==> config.mk <==
export PLATFORM = ihp-sg13g2
export DESIGN_NAME = oak8m_rambus_arbiter_flat
export DESIGN_NICKNAME = d
export VERILOG_FILES = /design/src/rtl/oak8m_rambus_arbiter_if.sv /design/src/rtl/oak8m_rambus_arbiter.sv /design/src/flat_wrapper.sv
export SDC_FILE = /design/constraint.sdc
export NUM_CORES = 1
export LEC_CHECK = 0
export BUFFER_PORTS_ARGS = -buffer_cell sg13g2_buf_4
export CAP_MARGIN = 10
export CORE_ASPECT_RATIO = 2
export CORE_MARGIN = 20
export CORE_UTILIZATION = 34
export DETAILED_ROUTE_END_ITERATION = 16
export GPL_TIMING_DRIVEN = 1
export HOLD_SLACK_MARGIN = 0.1
export PLACE_DENSITY = 0.81
export SLEW_MARGIN = 30
export SYNTH_ARGS = -nofsm -noshare
export SYNTH_HDL_FRONTEND = slang
export SYNTH_SLANG_ARGS = --single-unit
export TNS_END_PERCENT = 100
==> constraint.sdc <==
create_clock -name clk -period 1.1 [get_ports clk]
set_clock_uncertainty 0.2 [all_clocks]
set_input_delay 0.055 -clock clk [delete_from_list [all_inputs] [get_ports clk]]
set_output_delay 0.055 -clock clk [all_outputs]
set_load 0.005 [all_outputs]
==> src/rtl/oak8m_rambus_arbiter_if.sv <==
// Wishbone signal bundle for oak8m_rambus_arbiter: two requesting masters
// (CPU pmem path and host/LA debug path) plus the single OpenRAM rambus port.
// The "slave" modport is the arbiter's view; "master" is the view of whatever
// drives the masters and models the RAM.
interface oak8m_rambus_arbiter_if #(
  parameter int ADDR_W = 10,
  parameter int DATA_W = 32
);
  localparam int SEL_W = DATA_W / 8;

  // master 0: CPU pmem SRAM path
  logic              m0_cyc_i;
  logic              m0_stb_i;
  logic              m0_we_i;
  logic [SEL_W-1:0]  m0_sel_i;
  logic [ADDR_W-1:0] m0_addr_i;
  logic [DATA_W-1:0] m0_dat_i;
  logic              m0_ack_o;
  logic              m0_err_o;
  logic [DATA_W-1:0] m0_dat_o;

  // master 1: host/LA debug path
  logic              m1_cyc_i;
  logic              m1_stb_i;
  logic              m1_we_i;
  logic [SEL_W-1:0]  m1_sel_i;
  logic [ADDR_W-1:0] m1_addr_i;
  logic [DATA_W-1:0] m1_dat_i;
  logic              m1_ack_o;
  logic              m1_err_o;
  logic [DATA_W-1:0] m1_dat_o;

  // OpenRAM rambus port
  logic              rambus_wb_clk_o;
  logic              rambus_wb_rst_o;
  logic              rambus_wb_cyc_o;
  logic              rambus_wb_stb_o;
  logic              rambus_wb_we_o;
  logic [SEL_W-1:0]  rambus_wb_sel_o;
  logic [ADDR_W-1:0] rambus_wb_addr_o;
  logic [DATA_W-1:0] rambus_wb_dat_o;
  logic              rambus_wb_ack_i;
  logic [DATA_W-1:0] rambus_wb_dat_i;

  // one-hot owner status {OWN1, OWN0}
  logic [1:0]        grant_o;

  modport slave (
    input  m0_cyc_i, m0_stb_i, m0_we_i, m0_sel_i, m0_addr_i, m0_dat_i,
    output m0_ack_o, m0_err_o, m0_dat_o,
    input  m1_cyc_i, m1_stb_i, m1_we_i, m1_sel_i, m1_addr_i, m1_dat_i,
    output m1_ack_o, m1_err_o, m1_dat_o,
    output rambus_wb_clk_o, rambus_wb_rst_o,
    output rambus_wb_cyc_o, rambus_wb_stb_o, rambus_wb_we_o,
    output rambus_wb_sel_o, rambus_wb_addr_o, rambus_wb_dat_o,
    input  rambus_wb_ack_i, rambus_wb_dat_i,
    output grant_o
  );

  modport master (
    output m0_cyc_i, m0_stb_i, m0_we_i, m0_sel_i, m0_addr_i, m0_dat_i,
    input  m0_ack_o, m0_err_o, m0_dat_o,
    output m1_cyc_i, m1_stb_i, m1_we_i, m1_sel_i, m1_addr_i, m1_dat_i,
    input  m1_ack_o, m1_err_o, m1_dat_o,
    input  rambus_wb_clk_o, rambus_wb_rst_o,
    input  rambus_wb_cyc_o, rambus_wb_stb_o, rambus_wb_we_o,
    input  rambus_wb_sel_o, rambus_wb_addr_o, rambus_wb_dat_o,
    output rambus_wb_ack_i, rambus_wb_dat_i,
    input  grant_o
  );
endinterface

==> src/rtl/oak8m_rambus_arbiter.sv <==
// oak8m_rambus_arbiter: two-master Wishbone arbiter in front of the single
// OpenRAM rambus port. Master 0 is the CPU pmem path, master 1 the host/LA
// debug path. The grant is registered (one cycle of arbitration latency),
// held for the whole Wishbone cycle, and always released through one IDLE
// cycle so a waiting master can win the next round-robin decision.
//
// Optional feature: define OAK8M_RAMARB_TIMEOUT_EN to add an ack-wait
// watchdog (TIMEOUT_CYCLES) that aborts the owner's cycle with an err pulse.
// Without it, mN_err_o is tied low and an owner waits for ack indefinitely.
module oak8m_rambus_arbiter #(
  parameter int ADDR_W         = 10,
  parameter int DATA_W         = 32
`ifdef OAK8M_RAMARB_TIMEOUT_EN
  ,
  parameter int TIMEOUT_CYCLES = 255
`endif
) (
  input  logic                   clk,
  input  logic                   reset,
  oak8m_rambus_arbiter_if.slave  bus
);
  localparam int SEL_W = DATA_W / 8;

  typedef enum logic [1:0] {
    IDLE = 2'd0,
    OWN0 = 2'd1,
    OWN1 = 2'd2
  } state_t;

  state_t            state;
  state_t            state_nxt;
  logic              last;
  logic              last_nxt;
  logic              rst_meta;
  logic              rst_sync_n;

  logic              own0;
  logic              own1;
  logic              req0;
  logic              req1;
  logic              own_cyc;
  logic              own_stb;
  logic              own_we;
  logic [SEL_W-1:0]  own_sel;
  logic [ADDR_W-1:0] own_addr;
  logic [DATA_W-1:0] own_dat;
  logic              tmo;

  // Reset synchronizer: asserts together with reset, releases on the second clk edge
  always_ff @(posedge clk or negedge reset) begin
    if (!reset) begin
      rst_meta   <= 1'b0;
      rst_sync_n <= 1'b0;
    end else begin
      rst_meta   <= 1'b1;
      rst_sync_n <= rst_meta;
    end
  end

  assign own0 = (state == OWN0);
  assign own1 = (state == OWN1);
  assign req0 = bus.m0_cyc_i & bus.m0_stb_i;
  assign req1 = bus.m1_cyc_i & bus.m1_stb_i;

`ifdef OAK8M_RAMARB_TIMEOUT_EN
  localparam int              CNT_W    = $clog2(TIMEOUT_CYCLES + 1);
  localparam logic [CNT_W-1:0] CNT_LAST = CNT_W'(TIMEOUT_CYCLES - 1);

  logic [CNT_W-1:0] wait_cnt;

  // Ack-wait counter: held clear while idle so it starts at zero on every grant
  always_ff @(posedge clk or negedge rst_sync_n) begin
    if (!rst_sync_n) begin
      wait_cnt <= '0;
    end else if (state == IDLE) begin
      wait_cnt <= '0;
    end else if (!bus.rambus_wb_ack_i) begin
      wait_cnt <= wait_cnt + CNT_W'(1);
    end
  end

  // The TIMEOUT_CYCLES-th owned cycle without ack aborts; an ack in that cycle wins
  assign tmo = own_cyc & ~bus.rambus_wb_ack_i & (wait_cnt == CNT_LAST);
`else
  assign tmo = 1'b0;
`endif

  // Owner/last-served registers
  always_ff @(posedge clk or negedge rst_sync_n) begin
    if (!rst_sync_n) begin
      state <= IDLE;
      last  <= 1'b1;
    end else begin
      state <= state_nxt;
      last  <= last_nxt;
    end
  end

  // Round-robin arbitration and cycle-end detection
  always_comb begin
    state_nxt = state;
    last_nxt  = last;
    case (state)
      IDLE: begin
        if (req0 && req1) begin
          state_nxt = last ? OWN0 : OWN1;
        end else if (req0) begin
          state_nxt = OWN0;
        end else if (req1) begin
          state_nxt = OWN1;
        end
      end
      OWN0: begin
        if (!bus.m0_cyc_i) begin
          state_nxt = IDLE;
        end else if (bus.rambus_wb_ack_i || tmo) begin
          state_nxt = IDLE;
          last_nxt  = 1'b0;
        end
      end
      OWN1: begin
        if (!bus.m1_cyc_i) begin
          state_nxt = IDLE;
        end else if (bus.rambus_wb_ack_i || tmo) begin
          state_nxt = IDLE;
          last_nxt  = 1'b1;
        end
      end
      default: begin
        state_nxt = IDLE;
      end
    endcase
  end

  // Owner's request signals; everything is zero when nobody owns the bus
  always_comb begin
    own_cyc  = 1'b0;
    own_stb  = 1'b0;
    own_we   = 1'b0;
    own_sel  = '0;
    own_addr = '0;
    own_dat  = '0;
    if (own0) begin
      own_cyc  = bus.m0_cyc_i;
      own_stb  = bus.m0_stb_i;
      own_we   = bus.m0_we_i;
      own_sel  = bus.m0_sel_i;
      own_addr = bus.m0_addr_i;
      own_dat  = bus.m0_dat_i;
    end else if (own1) begin
      own_cyc  = bus.m1_cyc_i;
      own_stb  = bus.m1_stb_i;
      own_we   = bus.m1_we_i;
      own_sel  = bus.m1_sel_i;
      own_addr = bus.m1_addr_i;
      own_dat  = bus.m1_dat_i;
    end
  end

  // stb follows cyc so an abort (or timeout) removes both in the same cycle
  assign bus.rambus_wb_clk_o  = clk;
  assign bus.rambus_wb_rst_o  = ~reset;
  assign bus.rambus_wb_cyc_o  = own_cyc & ~tmo;
  assign bus.rambus_wb_stb_o  = own_cyc & own_stb & ~tmo;
  assign bus.rambus_wb_we_o   = own_we;
  assign bus.rambus_wb_sel_o  = own_sel;
  assign bus.rambus_wb_addr_o = own_addr;
  assign bus.rambus_wb_dat_o  = own_dat;

  // Ack only reaches the owner, and only while it still holds cyc
  assign bus.m0_ack_o = bus.rambus_wb_ack_i & own0 & bus.m0_cyc_i;
  assign bus.m1_ack_o = bus.rambus_wb_ack_i & own1 & bus.m1_cyc_i;
  assign bus.m0_err_o = tmo & own0;
  assign bus.m1_err_o = tmo & own1;
  assign bus.m0_dat_o = own0 ? bus.rambus_wb_dat_i : '0;
  assign bus.m1_dat_o = own1 ? bus.rambus_wb_dat_i : '0;

  assign bus.grant_o  = {own1, own0};
endmodule

==> src/flat_wrapper.sv <==
// flat-port wrapper written by rule: the top's interface ports become plain ports
module oak8m_rambus_arbiter_flat 
#(
  parameter int ADDR_W         = 10,
  parameter int DATA_W         = 32

)
  (clk, reset, bus_m0_cyc_i, bus_m0_stb_i, bus_m0_we_i, bus_m0_sel_i, bus_m0_addr_i, bus_m0_dat_i, bus_m0_ack_o, bus_m0_err_o, bus_m0_dat_o, bus_m1_cyc_i, bus_m1_stb_i, bus_m1_we_i, bus_m1_sel_i, bus_m1_addr_i, bus_m1_dat_i, bus_m1_ack_o, bus_m1_err_o, bus_m1_dat_o, bus_rambus_wb_clk_o, bus_rambus_wb_rst_o, bus_rambus_wb_cyc_o, bus_rambus_wb_stb_o, bus_rambus_wb_we_o, bus_rambus_wb_sel_o, bus_rambus_wb_addr_o, bus_rambus_wb_dat_o, bus_rambus_wb_ack_i, bus_rambus_wb_dat_i, bus_grant_o);
  oak8m_rambus_arbiter_if #(.ADDR_W(ADDR_W), .DATA_W(DATA_W)) bus_i ();
  input  logic clk;
  input  logic reset;
  input wire logic [$bits(bus_i.m0_cyc_i)-1:0] bus_m0_cyc_i;
  input wire logic [$bits(bus_i.m0_stb_i)-1:0] bus_m0_stb_i;
  input wire logic [$bits(bus_i.m0_we_i)-1:0] bus_m0_we_i;
  input wire logic [$bits(bus_i.m0_sel_i)-1:0] bus_m0_sel_i;
  input wire logic [$bits(bus_i.m0_addr_i)-1:0] bus_m0_addr_i;
  input wire logic [$bits(bus_i.m0_dat_i)-1:0] bus_m0_dat_i;
  output wire logic [$bits(bus_i.m0_ack_o)-1:0] bus_m0_ack_o;
  output wire logic [$bits(bus_i.m0_err_o)-1:0] bus_m0_err_o;
  output wire logic [$bits(bus_i.m0_dat_o)-1:0] bus_m0_dat_o;
  input wire logic [$bits(bus_i.m1_cyc_i)-1:0] bus_m1_cyc_i;
  input wire logic [$bits(bus_i.m1_stb_i)-1:0] bus_m1_stb_i;
  input wire logic [$bits(bus_i.m1_we_i)-1:0] bus_m1_we_i;
  input wire logic [$bits(bus_i.m1_sel_i)-1:0] bus_m1_sel_i;
  input wire logic [$bits(bus_i.m1_addr_i)-1:0] bus_m1_addr_i;
  input wire logic [$bits(bus_i.m1_dat_i)-1:0] bus_m1_dat_i;
  output wire logic [$bits(bus_i.m1_ack_o)-1:0] bus_m1_ack_o;
  output wire logic [$bits(bus_i.m1_err_o)-1:0] bus_m1_err_o;
  output wire logic [$bits(bus_i.m1_dat_o)-1:0] bus_m1_dat_o;
  output wire logic [$bits(bus_i.rambus_wb_clk_o)-1:0] bus_rambus_wb_clk_o;
  output wire logic [$bits(bus_i.rambus_wb_rst_o)-1:0] bus_rambus_wb_rst_o;
  output wire logic [$bits(bus_i.rambus_wb_cyc_o)-1:0] bus_rambus_wb_cyc_o;
  output wire logic [$bits(bus_i.rambus_wb_stb_o)-1:0] bus_rambus_wb_stb_o;
  output wire logic [$bits(bus_i.rambus_wb_we_o)-1:0] bus_rambus_wb_we_o;
  output wire logic [$bits(bus_i.rambus_wb_sel_o)-1:0] bus_rambus_wb_sel_o;
  output wire logic [$bits(bus_i.rambus_wb_addr_o)-1:0] bus_rambus_wb_addr_o;
  output wire logic [$bits(bus_i.rambus_wb_dat_o)-1:0] bus_rambus_wb_dat_o;
  input wire logic [$bits(bus_i.rambus_wb_ack_i)-1:0] bus_rambus_wb_ack_i;
  input wire logic [$bits(bus_i.rambus_wb_dat_i)-1:0] bus_rambus_wb_dat_i;
  output wire logic [$bits(bus_i.grant_o)-1:0] bus_grant_o;
  assign bus_i.m0_cyc_i = bus_m0_cyc_i;
  assign bus_i.m0_stb_i = bus_m0_stb_i;
  assign bus_i.m0_we_i = bus_m0_we_i;
  assign bus_i.m0_sel_i = bus_m0_sel_i;
  assign bus_i.m0_addr_i = bus_m0_addr_i;
  assign bus_i.m0_dat_i = bus_m0_dat_i;
  assign bus_m0_ack_o = bus_i.m0_ack_o;
  assign bus_m0_err_o = bus_i.m0_err_o;
  assign bus_m0_dat_o = bus_i.m0_dat_o;
  assign bus_i.m1_cyc_i = bus_m1_cyc_i;
  assign bus_i.m1_stb_i = bus_m1_stb_i;
  assign bus_i.m1_we_i = bus_m1_we_i;
  assign bus_i.m1_sel_i = bus_m1_sel_i;
  assign bus_i.m1_addr_i = bus_m1_addr_i;
  assign bus_i.m1_dat_i = bus_m1_dat_i;
  assign bus_m1_ack_o = bus_i.m1_ack_o;
  assign bus_m1_err_o = bus_i.m1_err_o;
  assign bus_m1_dat_o = bus_i.m1_dat_o;
  assign bus_rambus_wb_clk_o = bus_i.rambus_wb_clk_o;
  assign bus_rambus_wb_rst_o = bus_i.rambus_wb_rst_o;
  assign bus_rambus_wb_cyc_o = bus_i.rambus_wb_cyc_o;
  assign bus_rambus_wb_stb_o = bus_i.rambus_wb_stb_o;
  assign bus_rambus_wb_we_o = bus_i.rambus_wb_we_o;
  assign bus_rambus_wb_sel_o = bus_i.rambus_wb_sel_o;
  assign bus_rambus_wb_addr_o = bus_i.rambus_wb_addr_o;
  assign bus_rambus_wb_dat_o = bus_i.rambus_wb_dat_o;
  assign bus_i.rambus_wb_ack_i = bus_rambus_wb_ack_i;
  assign bus_i.rambus_wb_dat_i = bus_rambus_wb_dat_i;
  assign bus_grant_o = bus_i.grant_o;
  oak8m_rambus_arbiter #(.ADDR_W(ADDR_W), .DATA_W(DATA_W)) u_core (.clk(clk), .reset(reset), .bus(bus_i));
endmodule
==> ihp-sg13g2_excerpts/config.mk <==
# From ihp-sg13g2/config.mk (excerpt)
# The design's config.mk overrides what is set with ?=.
export DONT_USE_CELLS += \
sg13g2_lgcp_1 \
sg13g2_sighold \
sg13g2_slgcp_1 \
sg13g2_dfrbp_2
export IO_PLACER_V ?= Metal2
export IO_PLACER_H ?= Metal3
export MIN_ROUTING_LAYER    ?= Metal2
export MAX_ROUTING_LAYER    ?= Metal5
==> ihp-sg13g2_excerpts/tech.lef <==
# From ihp-sg13g2/lef/sg13g2_tech.lef (excerpt)
LAYER Metal2
  TYPE ROUTING ;
  DIRECTION VERTICAL ;
  PITCH 0.48 ;
  WIDTH 0.20 ;
END Metal2
LAYER Metal3
  TYPE ROUTING ;
  DIRECTION HORIZONTAL ;
  PITCH 0.42 ;
  WIDTH 0.20 ;
END Metal3
LAYER Metal4
  TYPE ROUTING ;
  DIRECTION VERTICAL ;
  PITCH 0.48 ;
  WIDTH 0.20 ;
END Metal4
LAYER Metal5
  TYPE ROUTING ;
  DIRECTION HORIZONTAL ;
  PITCH 0.42 ;
  WIDTH 0.20 ;
END Metal5
# From ihp-sg13g2/lef/sg13g2_stdcell.lef (excerpt)
SITE CoreSite
  CLASS CORE ;
  SIZE 0.48 BY 3.78 ;
END CoreSite
==> ihp-sg13g2_excerpts/setRC.tcl <==
# From ihp-sg13g2/setRC.tcl (excerpt)
# kohm/um and pF/um, for estimates until the routed wires are extracted.
set_layer_rc -layer Metal2 -resistance 2.53519E-03 -capacitance 1.69121E-04
set_layer_rc -layer Metal3 -resistance 1.54329E-03 -capacitance 1.82832E-04
set_layer_rc -layer Metal4 -resistance 6.31424E-04 -capacitance 1.66454E-04
set_layer_rc -layer Metal5 -resistance 6.84051E-04 -capacitance 8.57431E-05
set_wire_rc -signal -resistance 2.07259E-03 -capacitance 1.73072E-04
set_wire_rc -clock -resistance 2.48603E-03 -capacitance 1.44812E-04
==> ihp-sg13g2_excerpts/cells.lib <==
/* Parts of the Liberty data used for synthesis and timing (excerpt, values as in the source).
   Cells: for some kinds of gate, the type with the most total area after synthesis of the first
   run. The tables are samples, cut to their first index points. Everything else is left out. */
/* ihp-sg13g2/lib/sg13g2_stdcell_typ_1p20V_25C.lib */
library (sg13g2_stdcell_typ_1p20V_25C) {
  delay_model : table_lookup;
  capacitive_load_unit (1,pf);
  leakage_power_unit : "1pW";
  time_unit : "1ns";
  voltage_unit : "1V";
  nom_temperature : 25;
  nom_voltage : 1.2;
  operating_conditions (sg13g2_stdcell_typ_1p20V_25C) {
    process : 1;
    temperature : 25;
    voltage : 1.2;
  }
  power_lut_template (POWER_7x7ds1) {
    variable_1 : input_transition_time;
    variable_2 : total_output_net_capacitance;
  }
  cell (sg13g2_and2_1) {
    area : 9.072;
    cell_leakage_power : 137.61;
    pin (X) {
      direction : "output";
      function : "(A*B)";
      internal_power () {
        related_pin : "B";
        rise_power (POWER_7x7ds1) {
          index_1 ("0.0186, 0.0966, 0.174");
          index_2 ("0.001, 0.0234, 0.039");
          values ( \
            "0.00794628, 0.00835555, 0.00835794", \
            "0.00769558, 0.00806195, 0.00815991", \
            "0.00764991, 0.00795531, 0.00799066" \
          );
        }
      }
    }
    pin (A) {
      direction : "input";
      capacitance : 0.00254256;
    }
    pin (B) {
      direction : "input";
      capacitance : 0.00253612;
    }
  }
  cell (sg13g2_inv_1) {
    area : 5.4432;
    cell_leakage_power : 63.0032;
    pin (Y) {
      direction : "output";
      function : "!(A)";
    }
    pin (A) {
      direction : "input";
      capacitance : 0.00286745;
    }
  }
  cell (sg13g2_nand3b_1) {
    area : 12.7008;
    cell_leakage_power : 134.524;
    pin (Y) {
      direction : "output";
      function : "!(!A_N*B*C)";
      internal_power () {
        related_pin : "C";
        rise_power (POWER_7x7ds1) {
          index_1 ("0.0186, 0.0966, 0.174");
          index_2 ("0.001, 0.0234");
          values ( \
            "0.0024699, 0.00248709", \
            "0.00226343, 0.00238221", \
            "0.00232985, 0.00232263" \
          );
        }
      }
    }
    pin (A_N) {
      direction : "input";
      capacitance : 0.00222256;
    }
    pin (B) {
      direction : "input";
      capacitance : 0.00297309;
    }
    pin (C) {
      direction : "input";
      capacitance : 0.00298984;
    }
  }
  cell (sg13g2_o21ai_1) {
    area : 9.072;
    cell_leakage_power : 126.64;
    pin (Y) {
      direction : "output";
      function : "!((A1+A2)*B1)";
    }
    pin (A1) {
      direction : "input";
      capacitance : 0.00337155;
    }
    pin (A2) {
      direction : "input";
      capacitance : 0.0033406;
    }
    pin (B1) {
      direction : "input";
      capacitance : 0.00320963;
    }
  }
}
# Word level (Yosys, flattened, before mapping)
# Cells that the tools add are included.
totals:
  input_bits: 133
  output_inout_bits: 121
  wordCells: 50
  regBits: 5
classes:
  n_bitwise: 8
  reduce_logical: 4
  eq_ne: 7
  n_mux: 27
ops:
  columns: ["op", "n"]
  rows:
  - ["$mux W32", 4]
  - ["$mux W10", 2]
  - ["$mux W2", 7]
  - ["$mux W1", 10]
  - ["$mux W4", 2]
  - ["$ne A2 B2 Y1 const B", 4]
  - ["$and A1 B1 Y1", 7]
  - ["$pmux W2 S3", 1]
  - ["$reduce_and A5 Y1", 1]
  - ["$ne A4 B1 Y1 const B", 1]
  - ["$eq A2 B1 Y1 const B", 1]
  - ["$eq A2 B2 Y1 const B", 1]
  - ["$logic_not A2 Y1", 1]
  - ["$pmux W1 S2", 1]
  - ["$reduce_bool A2 Y1", 1]
  - ["$logic_and A1 B1 Y1", 1]
  - ["$not A1 Y1", 1]

# Depth between registers and ports, before layout
# Gate-level depths: netlist of the first run.
depth:
  ltp_word: 5
  depth_mapped: 4
  ltp_nobuf: 3

# Cells and area after synthesis of the first run, for the excerpt's cell types
synth_cell_usage:
  columns: ["cell_type", "n", "total_area_um2"]
  rows:
  - ["nand3b_1", 51, 647.7]
  - ["and2_1", 67, 607.8]
  - ["o21ai_1", 47, 426.4]
  - ["inv_1", 49, 266.7]
  - ["types not in the excerpt (16)", 56, 778.3]
  - ["all cells", 270, 2727.0]

==> results of run 1 <==
## stage by stage
step,util,hold slack (ps),setup WS [ps],std cells,instance area [sq um]
after global placement,0.851,-80.8,56.9,535,6470
after detailed placement,0.851,-80.8,17.7,535,6470
final,0.958,104,-230,557,7290
after CTS,0.898,103,-131,551,6830
after floorplan,-,-91.5,240,271,2730
after global routing,0.958,111,-261,557,7290
## flip-flops by register name, summed over array words and instances, names as in the netlist
name	count
u_core.rst_meta	1
u_core.rst_sync_n	1
u_core.last	1
u_core.state	2
## logic make-up (layout without fill, tap and decap cells)
kind of cell           Yosys count  after routing  share of synthesized area
other                            2              3                    0.00532
and+or+nand+nor                133            133                      0.513
DFF                              5              5                     0.0898
AOI/OAI and AO/OA               51             51                      0.176
buffers and inverters           79            365                      0.216
## layer usage
metal / vias up / track usage / part of all wire
Metal3: 362 / 0.198 / 0.41
Metal4: 2 / 0.00752 / 0.14
Metal5: - / 0 / 0.00056
Metal1: 1430 / - / -
Metal2: 1615 / 0.330 / 0.46
## report_power, final
group,internal (mW),switching (mW)
clock,0.143,0.0825
combinational,1.04,0.622
sequential,0.278,0.0184
## worst max-delay path, stage by stage (launching register included)
cell      delay, ps
dfrbpq_2        210
buf_1           100
buf_8           100
buf_1           130
nand3b_1        130
o21ai_1          90
buf_4           150
## repair_timing
| action | 4_1_cts | 5_1_grt |
|---|---|---|
| hold buffers | 7 | 0 |
| pin swaps | 3 | 34 |
| setup buffers | 5 | 7 |
| resized for setup | 30 | 50 |
| endpoints found under the hold margin | 7 | 0 |
| setup endpoints to repair | 107 | 118 |
## final cells by class
cell class              count  area [sq um]
repair buffers            310          4780
multi-input cells         184          1890
fillers                   115           318
inverters                  50           285
flip-flops and latches      5           249
clock buffers               5          65.3
tie cells                   3          21.8
## synthesized netlist by cell type
cell type,instances,area share
o21ai_1,47,0.16
nand2b_2,1,0.0053
tiehi,1,0.0027
a22oi_1,1,0.0040
nor2b_1,5,0.017
buf_4,5,0.027
buf_8,3,0.026
buf_2,10,0.033
and3_1,1,0.0047
nand3b_1,51,0.24
and2_1,67,0.22
nand2_1,1,0.0027
tielo,1,0.0027
buf_1,11,0.029
dfrbpq_1,5,0.090
a221oi_1,3,0.016
inv_2,1,0.0027
inv_1,49,0.098
nand3_1,1,0.0033
nand2b_1,6,0.020
## how the worst min path moves through the flow
stage	start	endpoint	slack [ps]	cells past startpoint
finish	bus_rambus_wb_dat_i[12]	bus_m1_dat_o[12]	100	3
global route	bus_rambus_wb_dat_i[12]	bus_m1_dat_o[12]	110	3
floorplan	clk	bus_rambus_wb_clk_o	-90	1
global placement	clk	bus_rambus_wb_clk_o	-80	1
detailed placement	clk	bus_rambus_wb_clk_o	-80	1
CTS	bus_rambus_wb_dat_i[14]	bus_m1_dat_o[14]	100	3
## cells in the final DEF (no fill, tap or decap), drive strengths merged
cell         Yosys  final
tielo            1      2
and2            67     67
a22oi            1      1
nand3            1      1
nand2            1      1
nor2b            5      5
nand2b           7      7
nand3b          51     51
o21ai           47     47
dlygate4sd3      0      7
dfrbpq           5      5
tiehi            1      1
and3             1      1
inv             50     50
a221oi           3      3
buf             29    308
==> impl_metrics.toml, run 1 <==
[outcome]
status = "finished, violations left"
violations = "negative setup slack"

[worst_setup_path]
start_kind = "flop"
reg2reg_from = "u_core.state[1]"
r2r_end = "u_core.state[1]"
crit_start = "u_core.state[1]"
critPathCaptureType = "output pin"
ff2ff_path_depth = 5
critical_path_class = "reg -> out"
crit_fanout = 8
rrSetupSlack_ps = 10
crit_required_ps = 840
endpoint = "bus_rambus_wb_sel_o[2]"
worstPathArrival_ps = 1070

[drt]
route.detailed.drc = 0
final_antenna_net_count = 0
drtIter0Drc = 370
via_count = 3409
wl_metal4_microns = 2900
wirelength_microns = 21300
metal3_length_microns = 8650
firstDrtPassIters = 4
wl_metal2_microns = 9770
viasPerCell = 6.12
avgRoutedWirePerCell_microns = 38.3

[logic_synthesis]
synth_seq_cells = 5
ys_warn_count = 1
netlist_area_sq_um = 2730
syn_avg_cell_area_sq_um = 10.1
syn_inst = 270
yosysSeqAreaShare = 0.0898
yosysUniqueCellTypes = 20

[sta]
fmaxAchievable_ghz = 0.752
timing.final.ws_setup_ps = -230
maxSlewHeadroom = 0.930
setup_viol = 117
slew_viol_final = 0
hold_viol = 0
fin_crit_sh = 1.21
finalSetupTns_ps = -15300
drv_fanout = 0
layout_min_cycle_time_ps = 1330
worst_slew_pin_slew_ps = 174
rsz0062_at_grt = "yes"

[global_route]
antenna_found_initial = 0
grt_overflow_total = 0
grt.total_usage = 0.130
grt_pass1_vias = 2758
grt_pass1_wl_microns = 23500
grt_max_degree = 9

[cells_and_area]
area_delta_synth_final_pct = 167
n_antenna_cell = 0
drive_gt1_frac = 0.539
fin_nets = 691

[placement]
io_buffers = 251
hpwl_microns = 14600
place.gp.congestion = 0.659

[hold_path]
hp-class = "in -> out"

[clock_network]
insertion_delay_ps = 160
path_clk_slew_ps = 40
cts_tree = "built"
ctsHtreeMaxLevel = 1
numCtsBuffers = 3
clockBufferDepth = 2
root_buffer = "buf_4"

[die]
die_w_microns = 103
start_util = 0.359
taps = 0
die_area_sq_um = 17200
pin_count = 254
row_count = 32
core-area_sq_um = 7610
die_y_microns = 167

[job]
drv_cap = 0

[power_and_ir_drop]
power_mw = 2.19
ir_drop_v = 0.00482
p_leak_nw = 157
power_density_nw_per_um2 = 300
Note: power is estimated with default switching activity, not from simulation.
==> run 2, diff against run 1 <==
--- a/config.mk
+++ b/config.mk
@@ -5,7 +5,7 @@
 export SDC_FILE = /design/constraint.sdc
 export NUM_CORES = 1
 export LEC_CHECK = 0
-export BUFFER_PORTS_ARGS = -buffer_cell sg13g2_buf_4
+export BUFFER_PORTS_ARGS = -buffer_cell sg13g2_buf_2
 export CAP_MARGIN = 10
 export CORE_ASPECT_RATIO = 2
 export CORE_MARGIN = 20
==> constraint.sdc (replaced) <==
create_clock -name clk -period 1.1 [get_ports clk]
set_clock_uncertainty 0.2 [all_clocks]
set_input_delay 0.22 -clock clk [delete_from_list [all_inputs] [get_ports clk]]
set_output_delay 0.22 -clock clk [all_outputs]
set_load 0.005 [all_outputs]
==> run 2 against run 1 <==
  * Register-to-register slack gained 100 ps
  * Largest power group unchanged
  * Worst setup slack got worse by 6.2 ps
  * Non-clock buffer count up 1
  * The run still ends with negative setup slack unresolved
  * Utilization shrank 19 points
  * First-iteration DRC count shrank 66%
  * Hold slack improved by 8.3 ps
  * Largest cell class unchanged
  * Die area did not move
==> impl_metrics.toml, run 2 (same netlist as run 1, synthesis figures left out) <==
[worst_setup_path]
critPathCaptureType = "output pin"
crit_required_ps = 680
worstPathArrival_ps = 920
critPathSlowestCell = "dfrbpq_2"
crit_fanout = 8
crit_chain = "buf_1 > nor2b_2 > buf_8 > buf_16 > and2_1 > buf_2"
critical_path_class = "reg -> out"
start_kind = "flop"
cpPeakStageDelay_ps = 190

[clock_network]
clockBufferDepth = 2
cts_tree = "built"
insertion_delay_ps = 280
numCtsBuffers = 3
root_buffer = "buf_4"
path_clk_slew_ps = 30
ctsHtreeMaxLevel = 1

[global_route]
grt_max_degree = 9
grt_pass1_vias = 2577
antenna_found_initial = 0
grt_pass1_wl_microns = 20400
grt.total_usage = 0.111
grt_overflow_total = 0

[hold_path]
hp-class = "in -> reg"

[placement]
place_inst = 541
place.gp.congestion = 0.654
io_buffers = 251
hpwl_microns = 13100

[cells_and_area]
top_register = "u_core.state"
final_common_cell = "buf_2"
multi_input_area_sq_um = 1880
utilization = 0.764
stdcell_count = 560
fin_nets = 694
area_delta_synth_final_pct = 113
nFillCells = 353
mostFrequentLayoutCells = "buf_2 (264), and2_1 (67), nand3b_1 (51)"
largest_reg_flops = 2
n_antenna_cell = 0
drive_gt1_frac = 0.534
regArea_sq_um = 249

[drt]
via_count = 2801
final_antenna_net_count = 0
route.detailed.drc = 0
drtIter0Drc = 127
avgRoutedWirePerCell_microns = 27.3
firstDrtPassIters = 4
viasPerCell = 5.00
wirelength_microns = 15300

[sta]
fmaxAchievable_ghz = 0.748
drv_fanout = 0
fin_crit_sh = 1.21
rsz0062_at_grt = "yes"
slew_viol_final = 0
hold_viol = 0
worst_slew_pin_slew_ps = 132
maxSlewHeadroom = 0.947
timing.final.ws_setup_ps = -236
setup_viol = 118
layout_min_cycle_time_ps = 1340
finalSetupTns_ps = -22020

[outcome]
violations = "negative setup slack"
status = "finished, violations left"

[die]
die_y_microns = 167
core-area_sq_um = 7610
die_w_microns = 103
row_count = 32
die_area_sq_um = 17200
taps = 0
start_util = 0.359
pin_count = 254

[power_and_ir_drop]
ir_drop_v = 0.00538
p_leak_nw = 177
power_density_nw_per_um2 = 348

[job]
drv_cap = 0
-- run 2: cell types whose count changed in the layout (fill, tap and decap cells not counted), moves of 2 or more --
cell,change
and2_1,+4
buf_4,-241
buf_2,+255
buf_8,-12
and2_2,-4
buf_1,+2
-- run 2: cell type report --
cell class                      instances  area share
Clock buffer                            7      0.0262
Inverter                               50      0.0478
Multi-Input combinational cell        184       0.324
Sequential cell                         5      0.0428
Tie cell                                3     0.00375
Timing Repair Buffer                  311       0.555
-- run 2: critical path: cells and delay by family, from the launching register on --
family / cells / cell delay, ps
DFF: 1 / 190
buffers and inverters: 4 / 360
and+or+nand+nor: 2 / 220
-- run 2: stage by stage --
stage               cell area, sq um  power, mW  hold slack, ps  setup WS [ps]
floorplan                       2730      0.779           -16.4           75.3
global placement                5190       1.34           -9.84          -81.4
detailed placement              5190       1.36           -8.20          -97.3
CTS                             5560       1.90             105           -223
global route                    5810       2.12             121           -283
finish                          5810       2.02             112           -236
-- run 2: final timing paths --
path	start	end	slack, ps	depth (start not counted)
max in group asynchronous	u_core.rst_sync_n	u_core.state[0]	360	0
worst min-delay path	bus_m0_cyc_i	u_core.last	110	3
worst max register to register	u_core.state[1]	u_core.last	110	5
worst max-delay path	u_core.state[1]	bus_m1_dat_o[25]	-240	6
min in group asynchronous	reset	u_core.rst_sync_n	290	2
worst min register to register	u_core.last	u_core.last	130	2
-- run 2: metal layers --
metal	GRT usage	share of wire	vias to the layer above	routed length [microns]
Metal3	0.176	0.46	87	7060
Metal4	0.00362	0.031	0	478
Metal5	0	0	-	0
Metal2	0.279	0.51	1280	7730
Metal1	-	-	1434	-
-- run 2: where the power goes --
group	total (mW)	switching [mW]	internal [mW]
Combinational	1.23	0.496	0.736
Sequential	0.292	0.0145	0.278
Clock	0.498	0.0976	0.400
Total	2.02	0.608	1.41
-- run 2: timing repair --
action / in CTS / in global routing
endpoints found under the setup margin: 119 / 119
gates cloned: 0 / 0
setup buffers: 7 / 2
resized for setup: 25 / 29
pin swaps: 11 / 50
hold buffers: 6 / 0
hold endpoints to repair: 5 / 0
